[config.mk]
export PLATFORM = asap7
export DESIGN_NAME = serial_adder_ctrl
export DESIGN_NICKNAME = d
export VERILOG_FILES = /design/src/rtl/serial_adder_ctrl.sv
export SDC_FILE = /design/constraint.sdc
export NUM_CORES = 1
export LEC_CHECK = 0
export BUFFER_PORTS_ARGS = -buffer_cell BUFx2_ASAP7_75t_R
export CAP_MARGIN = 30
export CELL_PAD_IN_SITES_DETAIL_PLACEMENT = 2
export CELL_PAD_IN_SITES_GLOBAL_PLACEMENT = 2
export CORE_AREA = 3 3 11.5 11.7
export CORNER = BC
export CTS_CLUSTER_DIAMETER = 8
export CTS_CLUSTER_SIZE = 25
export DETAILED_ROUTE_END_ITERATION = 8
export DIE_AREA = 0 0 14.5 14.7
export PLACE_DENSITY = 0.95
export REMOVE_ABC_BUFFERS = 1
export SKIP_LAST_GASP = 1
export SLEW_MARGIN = 20
export SYNTH_ARGS = -nofsm -noshare
export SYNTH_HDL_FRONTEND = slang
export SYNTH_SLANG_ARGS = --single-unit
[constraint.sdc]
# times in ps, capacitances in fF
create_clock -name clk -period 350 [get_ports clk]
set_clock_uncertainty 10 [all_clocks]
set_input_delay 70 -clock clk [delete_from_list [all_inputs] [get_ports clk]]
set_output_delay 70 -clock clk [all_outputs]
set_load 3 [all_outputs]
[src/rtl/serial_adder_ctrl.sv]
// Bit-serial add/subtract engine. One full-adder cell is reused for WIDTH cycles, LSB first.
// The carry is held in a flop between bits, and a start/ready/done handshake sequences each operation.
module serial_adder_ctrl #(
    parameter int WIDTH = 8
) (
    input  logic             clk,
    input  logic             rst_n,
    input  logic             start,
    input  logic             sub,
    input  logic [WIDTH-1:0] a,
    input  logic [WIDTH-1:0] b,
    output logic             ready,
    output logic             busy,
    output logic             done,
    output logic [WIDTH-1:0] sum,
    output logic             cout,
    output logic             ovf
);

    localparam int CW = $clog2(WIDTH);

    typedef enum logic [1:0] {
        S_IDLE,
        S_RUN,
        S_DONE
    } state_e;

    state_e           state_q, state_d;
    logic [CW-1:0]    cnt_q, cnt_d;
    logic             carry_q, carry_d;
    logic [WIDTH-1:0] a_sr_q, a_sr_d;
    logic [WIDTH-1:0] b_sr_q, b_sr_d;
    // Only WIDTH-1 partial bits are stored; the final bit comes straight from the adder.
    logic [WIDTH-2:0] res_sr_q, res_sr_d;
    logic [WIDTH-1:0] sum_q, sum_d;
    logic             cout_q, cout_d;
    logic             ovf_q, ovf_d;

    logic fa_sum;
    logic fa_cout;
    logic last_bit;

    assign fa_sum   = a_sr_q[0] ^ b_sr_q[0] ^ carry_q;
    assign fa_cout  = (a_sr_q[0] & b_sr_q[0]) | (carry_q & (a_sr_q[0] ^ b_sr_q[0]));
    assign last_bit = (cnt_q == CW'(WIDTH - 1));

    // NOTE: every _d gets its hold value first so no path through the case can infer a latch.
    always_comb begin
        state_d  = state_q;
        cnt_d    = cnt_q;
        carry_d  = carry_q;
        a_sr_d   = a_sr_q;
        b_sr_d   = b_sr_q;
        res_sr_d = res_sr_q;
        sum_d    = sum_q;
        cout_d   = cout_q;
        ovf_d    = ovf_q;

        case (state_q)
            S_IDLE: begin
                if (start) begin
                    a_sr_d  = a;
                    b_sr_d  = b ^ {WIDTH{sub}};
                    carry_d = sub;
                    cnt_d   = '0;
                    state_d = S_RUN;
                end
            end
            S_RUN: begin
                carry_d  = fa_cout;
                res_sr_d = {fa_sum, res_sr_q[WIDTH-2:1]};
                a_sr_d   = {1'b0, a_sr_q[WIDTH-1:1]};
                b_sr_d   = {1'b0, b_sr_q[WIDTH-1:1]};
                cnt_d    = cnt_q + CW'(1);
                if (last_bit) begin
                    sum_d   = {fa_sum, res_sr_q};
                    cout_d  = fa_cout;
                    ovf_d   = carry_q ^ fa_cout;
                    state_d = S_DONE;
                end
            end
            S_DONE: begin
                state_d = S_IDLE;
            end
            default: begin
                state_d = S_IDLE;
            end
        endcase
    end

    // NOTE: the shift registers are plain flops, so they take the reset like any other state.
    always_ff @(posedge clk or negedge rst_n) begin
        if (!rst_n) begin
            state_q  <= S_IDLE;
            cnt_q    <= '0;
            carry_q  <= 1'b0;
            a_sr_q   <= '0;
            b_sr_q   <= '0;
            res_sr_q <= '0;
            sum_q    <= '0;
            cout_q   <= 1'b0;
            ovf_q    <= 1'b0;
        end else begin
            // NOTE: non-blocking so every flop samples the pre-edge value of its _d.
            state_q  <= state_d;
            cnt_q    <= cnt_d;
            carry_q  <= carry_d;
            a_sr_q   <= a_sr_d;
            b_sr_q   <= b_sr_d;
            res_sr_q <= res_sr_d;
            sum_q    <= sum_d;
            cout_q   <= cout_d;
            ovf_q    <= ovf_d;
        end
    end

    assign ready = (state_q == S_IDLE);
    assign busy  = (state_q != S_IDLE);
    assign done  = (state_q == S_DONE);
    assign sum   = sum_q;
    assign cout  = cout_q;
    assign ovf   = ovf_q;

endmodule
==> flow_summary.json, run 1 <==
{
  "synthCells": 194,
  "hp-class": "flop to flop",
  "rrSetupSlack_ps": 111,
  "netlist.area_leader.share": 0.517,
  "post-dp-hpwl_um": 488,
  "min_period_ps": 267,
  "crit_required_ps": 270,
  "grt_pass1_vias": 1961,
  "reg2reg_to": "b_sr_q[7]$_DFFE_PN0P_",
  "crit_arrival_ps": 187,
  "fin_nets": 284,
  "place_area_um2": 33.8,
  "synth_area_um2": 28.6,
  "dpl_worst_slack_ps": 114,
  "viasPerCell": 5.84,
  "root_buffer": "BUFx2",
  "gp_congestion": 0.512,
  "grt_usage": 0.0379,
  "clockBufferDepth": 2,
  "cts.sinks": 39,
  "leakagePower_nw": 15.9,
  "io_buffers": 32,
  "cts_resized": 0,
  "cts.hold.buffers_added": 0,
  "power.share.clock": 0.134,
  "wirelength_um": 638,
  "grt_remaining_overflow": 0,
  "ys_async_sr_fraction": 1.00,
  "worstSetupEndpoint": "ready",
  "yosysTopAreaCell": "DFFASRHQNx1",
  "postCtsSetupRepairBufs": 0,
  "setup_tns_ps": 0,
  "regArea_um2": 14.8,
  "wire_per_inst_um": 1.96,
  "clk_pin_slew_ps": 25,
  "power_density_mw_per_mm2": 22400,
  "die_h_um": 14.7,
  "cp-start-kind": "flop",
  "synthFlopType": "DFFASRHQNx1",
  "drt-initial-drc-count": 55,
  "setup_viol": 0,
  "cts-buffers-inserted": 5,
  "ioPinCount": 33,
  "start_util": 0.406,
  "ys_warn_count": 1,
  "cts_tree": "done",
  "yosys.cell_count.top_type": "DFFASRHQNx1",
  "num_rows": 31,
  "num_antenna_cells": 0,
  "internal_power_uw": 475,
  "avgSynthCellArea_um2": 0.148,
  "reg2regPathDepth": 3,
  "synth_common_cells": "39 x DFFASRHQNx1, 32 x INVx1, 18 x AO21x1, 17 x AND3x1, 16 x AOI21x1",
  "vdd_drop_max_mv": 3.20,
  "rsz0062_at_grt": "no",
  "path_class": "flop to primary output",
  "combPwrFrac": 0.448,
  "clkLatencyLatePin_ps": 40,
  "grt_start_max_net_pins": 40,
  "worst_pin_slew_ps": 129,
  "multi_input_area_um2": 11.5,
  "grt_pass1_wl_um": 1030,
  "yosys-top-cells-area": "DFFASRHQNx1 52%, AOI21x1 6.5%, AO21x1 5.5%",
  "drtPass1Iterations": 4,
  "critPathMaxFanout": 18,
  "htree_levels": 2,
  "ys_seq_area_frac": 0.517,
  "core_area_um2": 70.5,
  "startpoint": "state_q[1]$_DFFE_PN0P_",
  "fillers": 460,
  "drive_gt1_frac": 0.288,
  "pwr-share-seq": 0.418,
  "post-route-drc-count": 0,
  "swShare": 0.388,
  "hold_viol": 0,
  "cp-end-kind": "primary output",
  "vias": 1903,
  "die_w_um": 14.5,
  "slew_headroom": 0.596,
  "max_cap_violations": 0,
  "worst_slack_ps": 83.1,
  "syn2layout_area_growth_pct": 20.8,
  "post-route-period-util": 0.763,
  "status": "complete, no violations",
  "synth.distinct_cells": 22,
  "drv_slew": 0,
  "dieArea_um2": 213,
  "worstReg2RegStart": "state_q[0]$_DFFE_PN0P_",
  "stdcell_area_um2": 34.6,
  "netSwitchingPower_uw": 301,
  "ys_ff_latch": 39,
  "fmax_mhz": 3750,
  "ant_nets": 0
}
## per-stage QoR
stage          std cells   util  total power [mW]  hold WS, ps
3_5_place_dp         318  0.479             0.682         30.5
2_1_floorplan        222      -             0.604         28.6
6_report             326  0.490             0.776         31.1
5_1_grt              326  0.490             0.811         31.6
4_1_cts              326  0.490             0.783         31.0
3_3_place_gp         318  0.479             0.670         30.2
## layer usage
metal,GRT usage,up-vias,wire length [um]
M4,0.0297,15,90
M6,0,0,0
M3,0.0742,100,304
M7,0,-,0
M1,-,732,-
M2,0.0721,1056,227
M5,0.00950,0,16
## registers in the layout, indices dropped and copies added (netlist names)
register,cells
cnt_q,3
cout,1
ovf,1
res_sr_q,7
a_sr_q,8
state_q,2
carry_q,1
b_sr_q,8
sum,8
## power groups by stage
stage | sequential (mW) | clock, mW | combinational (mW)
finish | 0.324 | 0.104 | 0.348
detailed placement | 0.330 | 0 | 0.352
CTS | 0.325 | 0.106 | 0.352
global placement | 0.327 | 0 | 0.343
global route | 0.330 | 0.111 | 0.370
floorplan | 0.327 | 0 | 0.277
## cells in the final DEF (no fill, tap or decap), types with 8 or more instances in the layout
cell	count
NOR2x1	8
AO32x1	9
AO21x1	18
TIEHIx1	39
OA21x2	12
AOI21x1	16
INVx1	32
XOR2x2	9
AND3x1	17
AND2x2	10
BUFx2	38
DFFASRHQNx1	39
## worst max-delay path, stage by stage, from the launching register on
cell and delay (ps):
DFFASRHQNx1 83, NAND2x1 29, INVx1 13, BUFx2 20
## kinds of logic (layout without fill, tap and decap cells)
family | after synthesis | in the layout | share of synthesized area
buf+inv | 44 | 76 | 0.0815
flops | 39 | 39 | 0.517
simple gates | 41 | 41 | 0.126
xor+xnor | 9 | 9 | 0.0504
other cells | 1 | 39 | 0.00153
compound gates | 59 | 59 | 0.217
fa+ha+maj | 1 | 1 | 0.00713
## cell type report
type                            count  area share
Clock buffer                        8      0.0228
Inverter                           34      0.0439
Multi-Input combinational cell    110       0.332
Sequential cell                    39       0.428
Tap cell                           62      0.0523
Tie cell                           39      0.0493
Timing Repair Buffer               34      0.0725
## how the worst min path moves through the flow
stage	cells past startpoint	end	startpoint
global route	2	a_sr_q[7]$_DFFE_PN0P_	a[7]
finish	1	cnt_q[2]$_DFFE_PN0P_	cnt_q[2]$_DFFE_PN0P_
global placement	1	cnt_q[2]$_DFFE_PN0P_	cnt_q[2]$_DFFE_PN0P_
CTS	1	cnt_q[2]$_DFFE_PN0P_	cnt_q[2]$_DFFE_PN0P_
detailed placement	1	cnt_q[2]$_DFFE_PN0P_	cnt_q[2]$_DFFE_PN0P_
floorplan	1	cnt_q[2]$_DFFE_PN0P_	cnt_q[2]$_DFFE_PN0P_
Note: power is estimated with default switching activity, not from simulation.
==> run 2, diff against run 1 <==
- CORE_AREA: 3 3 11.5 11.7 -> 3 3 12.2 12.4
- DIE_AREA: 0 0 14.5 14.7 -> 0 0 15.2 15.4
- PLACE_DENSITY: 0.95 -> 0.87
- clock period: 350 -> 225 ps (I/O delays scaled with it)
==> run 2 against run 1 <==
  * Sequential power increased by 52%
  * Total power increased by 59%
  * Clock power increased by 65%
  * Wire length decreased by 1.4%
  * Non-clock buffer count increased by 5
  * Global-route usage decreased by 0.48 points
  * Critical path depth unchanged
  * Via count increased by 1.4%
  * Largest power group unchanged
  * Flip-flop and latch count unchanged
  * Worst hold slack got worse by 26 ps
  * Combinational power increased by 63%
  * First-iteration DRC count increased by 16%
  * Critical endpoint unchanged
  * Critical path type unchanged
==> flow_summary.json, run 2 (same netlist as run 1, synthesis figures left out) <==
{
  "status": "complete, no violations",
  "path_class": "flop to primary output",
  "wl_m3_um": 286,
  "num_rows": 33,
  "worst_pin_slew_ps": 155,
  "crit_required_ps": 170,
  "fillers": 514,
  "hp-class": "primary input to asynchronous set/reset pin",
  "setup_tns_ps": 0,
  "viasPerCell": 5.76,
  "start_util": 0.352,
  "fin_cells": 335,
  "num_antenna_cells": 0,
  "core_area_um2": 81.3,
  "critPathMaxFanout": 7,
  "cts.sinks": 39,
  "grt_pass1_wl_um": 999,
  "io_buffers": 32,
  "post-dp-hpwl_um": 478,
  "ant_nets": 0,
  "stdcell_area_um2": 35.2,
  "hold_viol": 0,
  "cp-end-kind": "primary output",
  "power_density_mw_per_mm2": 35000,
  "clockBufferDepth": 2,
  "place_area_um2": 34.2,
  "die_w_um": 15.2,
  "wl_m2_um": 237,
  "cts.hold.buffers_added": 0,
  "m4_length_um": 91,
  "max_cap_violations": 0,
  "drtPass1Iterations": 2,
  "highest_layer": "M5",
  "crit_arrival_ps": 158,
  "vias": 1930,
  "drive_gt1_frac": 0.301,
  "grt_start_max_net_pins": 40,
  "fin_nets": 289,
  "cp-start-kind": "flop",
  "clkLatencyLatePin_ps": 40,
  "regArea_um2": 14.8,
  "ioPinCount": 33,
  "root_buffer": "BUFx2",
  "post-route-drc-count": 0,
  "holdWs_ps": 4.82,
  "slew_headroom": 0.515,
  "wire_per_inst_um": 1.88,
  "dp_cells": 325,
  "drv_slew": 0,
  "dieArea_um2": 234,
  "multi_input_area_um2": 11.5,
  "vdd_drop_max_mv": 6.11,
  "leakagePower_nw": 16.5,
  "power_mw": 1.23,
  "min_period_ps": 213,
  "rsz0062_at_grt": "no",
  "grt_usage": 0.0331,
  "grt_remaining_overflow": 0,
  "cts_tree": "done",
  "cts-buffers-inserted": 5,
  "die_h_um": 15.4,
  "fmax_mhz": 4700,
  "syn2layout_area_growth_pct": 22.9,
  "grt_pass1_vias": 1954,
  "wirelength_um": 629,
  "setup_viol": 0,
  "post-route-period-util": 0.946,
  "most-common-layout-cells": "39 x DFFASRHQNx1, 39 x TIEHIx1, 37 x BUFx2",
  "gp_congestion": 0.483,
  "htree_levels": 2,
  "drt-initial-drc-count": 64,
  "clk_pin_slew_ps": 28
}
[run 2: cell count changes in the layout (fill, tap and decap cells not counted)]
| cell | change |
|---|---|
| BUFx8 | -1 |
| BUFx2 | -1 |
| BUFx3 | +5 |
| INVx3 | +1 |
| BUFx12 | +1 |
[run 2: power breakdown]
part           total (mW)  switching, mW  internal [mW]
Combinational       0.567          0.294          0.273
Clock               0.172         0.0897         0.0825
Sequential          0.492         0.0901          0.401
[run 2: final timing paths]
| check | slack, ps | startpoint | endpoint | cells after the start |
|---|---|---|---|---|
| max in group asynchronous | 155 | rst_n | a_sr_q[6]$_DFFE_PN0P_ | 1 |
| min in group clk | 7 | a[7] | a_sr_q[7]$_DFFE_PN0P_ | 2 |
| worst min-delay path | 5 | rst_n | sum[0]$_DFFE_PN0P_ | 1 |
| worst max register to register | 37 | state_q[1]$_DFFE_PN0P_ | a_sr_q[7]$_DFFE_PN0P_ | 3 |
| worst min register to register | 31 | cnt_q[2]$_DFFE_PN0P_ | cnt_q[2]$_DFFE_PN0P_ | 1 |
| worst max-delay path | 12 | state_q[1]$_DFFE_PN0P_ | ready | 3 |
[run 2: layout make-up]
cell class | instances | area share
multi-input combinational | 110 | 0.326
sequential | 39 | 0.420
tie | 39 | 0.0485
tap | 66 | 0.0547
timing repair buffer | 39 | 0.0837
clock inverter | 1 | 0.00207
clock buffer | 7 | 0.0220
inverter | 34 | 0.0431
[run 2: critical path: stages (launching register included)]
cell and delay [ps]:
DFFASRHQNx1 62, NAND2x1 21, INVx1 13, BUFx2 20
[run 2: stage by stage]
stage                     setup slack, ps  utilization
after CTS                            11.0        0.433
after floorplan                     -13.3            -
after global routing                 2.53        0.433
after global placement               43.9        0.420
final                                12.2        0.433
after detailed placement             37.9        0.420
[run 2: what timing repair did]
action | 4_1_cts | 5_1_grt
setup endpoints to repair | 1 | 0
resized for setup | 0 | 0
setup buffers | 2 | 0
[run 2: per-layer routing]
| layer | up-vias | track usage |
|---|---|---|
| M3 | 83 | 0.0610 |
| M7 | - | 0 |
| M5 | 0 | 0.00798 |
| M1 | 742 | - |
| M4 | 14 | 0.0289 |
| M2 | 1091 | 0.0654 |
| M6 | 0 | 0 |
==> run 3, diff against run 2 <==
- CORE_AREA: 3 3 12.2 12.4 -> 3 3 9.9 15.1
- CTS_BUF_LIST: not set -> BUFx4_ASAP7_75t_R BUFx8_ASAP7_75t_R
- DIE_AREA: 0 0 15.2 15.4 -> 0 0 12.9 18.1
- PLACE_DENSITY: 0.87 -> 0.89
- REMOVE_ABC_BUFFERS: 1 -> not set
==> run 3 against run 2 <==
  * Critical path depth up 1
  * Final area rose by 2.2%
  * Maximum frequency increased by 3.6%
==> flow_summary.json, run 3 (same netlist as run 1, synthesis figures left out) <==
{
  "worst_pin_slew_ps": 128,
  "root_buffer": "BUFx4",
  "grt_start_max_net_pins": 40,
  "reg2regPathDepth": 4,
  "grt_usage": 0.0336,
  "io_buffers": 32,
  "min_path_cells": 2,
  "rrSetupSlack_ps": 45,
  "viasPerCell": 5.47,
  "cp-start-kind": "flop",
  "cpLargestDelayFamily": "buffers and inverters",
  "num_antenna_cells": 0,
  "vdd_drop_max_mv": 6.18,
  "grt_pass1_wl_um": 990,
  "cts_resized": 0,
  "clkLatencyLatePin_ps": 43,
  "ant_nets": 0,
  "num_rows": 43,
  "crit_buf_inv": 3,
  "cts.sinks": 39,
  "most-common-layout-cells": "39 x DFFASRHQNx1, 39 x TIEHIx1, 32 x INVx1, 32 x BUFx2, 18 x AO21x1",
  "syn2layout_area_growth_pct": 25.6,
  "wirelength_um": 636,
  "setup_viol": 0,
  "stdcell_area_um2": 36.0,
  "cp.depth": 4,
  "wire_per_inst_um": 1.78,
  "crit_required_ps": 170,
  "drtPass1Iterations": 2,
  "cp-end-kind": "primary output",
  "leakagePower_nw": 16.8,
  "grt_remaining_overflow": 0,
  "max_cap_violations": 0,
  "drv_slew": 0,
  "worstPathCellList": "BUFx3 -> NAND2x1 -> INVx1 -> BUFx2",
  "cts_tree": "done",
  "die_w_um": 12.9,
  "start_util": 0.359,
  "htree_levels": 2,
  "drive_gt1_frac": 0.309,
  "hold_viol": 0,
  "worstReg2RegStart": "state_q[0]$_DFFE_PN0P_",
  "fin_nets": 292,
  "die_h_um": 18.1,
  "post-route-drc-count": 0,
  "dieArea_um2": 233,
  "gp_congestion": 0.509,
  "crit_arrival_ps": 150,
  "core_area_um2": 79.6,
  "rsz0062_at_grt": "no",
  "cpPeakStageDelay_ps": 40,
  "startpoint": "state_q[1]$_DFFE_PN0P_",
  "path_class": "flop to primary output",
  "ioPinCount": 33,
  "setup_tns_ps": 0,
  "place_area_um2": 34.6,
  "critPathMaxFanout": 8,
  "crit_slowest_cell": "DFFASRHQNx1",
  "drt-initial-drc-count": 39,
  "grt_pass1_vias": 1997,
  "post-dp-hpwl_um": 489,
  "cts-buffers-inserted": 5,
  "status": "complete, no violations",
  "vias": 1960,
  "clk_pin_slew_ps": 18,
  "power_density_mw_per_mm2": 34200,
  "slew_headroom": 0.600,
  "fmax_mhz": 4870,
  "min_period_ps": 205,
  "hp-class": "primary input to flop",
  "post-route-period-util": 0.913,
  "clockBufferDepth": 2,
  "hp-start": "a[7]"
}
-- run 3: cell count changes in the layout (fill, tap and decap cells not counted), sizes merged --
cell / delta
BUF: +3
-- run 3: stage by stage --
step | hold WS (ps) | std cells | power [mW] | worst slack (ps) | util
6_report | 5.89 | 358 | 1.23 | 19.6 | 0.452
3_5_place_dp | 31.1 | 343 | 1.06 | 41.6 | 0.434
4_1_cts | 5.39 | 351 | 1.22 | 0.0715 | 0.444
5_1_grt | 3.39 | 358 | 1.28 | 13.3 | 0.452
3_3_place_gp | 30.8 | 343 | 1.05 | 44.1 | 0.434
2_1_floorplan | 18.1 | 232 | 0.958 | 54.9 | -
-- run 3: layout make-up --
cell class,count,area [um^2]
clock inverters,1,0.0583
multi-input cells,110,11.5
fillers,541,43.7
flip-flops and latches,39,14.8
clock buffers,7,0.714
inverters,34,1.52
tie cells,39,1.71
repair buffers,42,3.21
well taps,86,2.51
-- run 3: power by group --
part	internal, mW	switching [mW]
sequential	0.403	0.0877
clock	0.0756	0.0827
combinational	0.279	0.301
-- run 3: per-layer routing --
| layer | up-vias | routed length [um] | share of wire | global-route usage |
|---|---|---|---|---|
| M1 | 748 | - | - | - |
| M3 | 85 | 334 | 0.53 | 0.0698 |
| M4 | 28 | 74 | 0.12 | 0.0225 |
| M2 | 1099 | 192 | 0.30 | 0.0556 |
| M7 | - | 0 | 0 | 0 |
| M5 | 0 | 35 | 0.055 | 0.0171 |
| M6 | 0 | 0 | 0 | 0 |
-- run 3: final timing paths --
check | endpoint
max | ready
min | a_sr_q[7]$_DFFE_PN0P_
max reg2reg | cnt_q[1]$_DFFE_PN0P_
min reg2reg | cnt_q[2]$_DFFE_PN0P_
max in group asynchronous | cnt_q[0]$_DFFE_PN0P_
min in group asynchronous | a_sr_q[2]$_DFFE_PN0P_
-- run 3: what timing repair did --
action / CTS / global route
hold buffers: 0 / 0
endpoints found under the setup margin: 0 / 2
setup buffers: 0 / 7
-- run 3: worst reg2reg max path, delay by kind of cell, from the launching register on --
family	cells	stage delay, ps
buffers and inverters	2	25
DFF	1	54
AOI/OAI and AO/OA	2	76
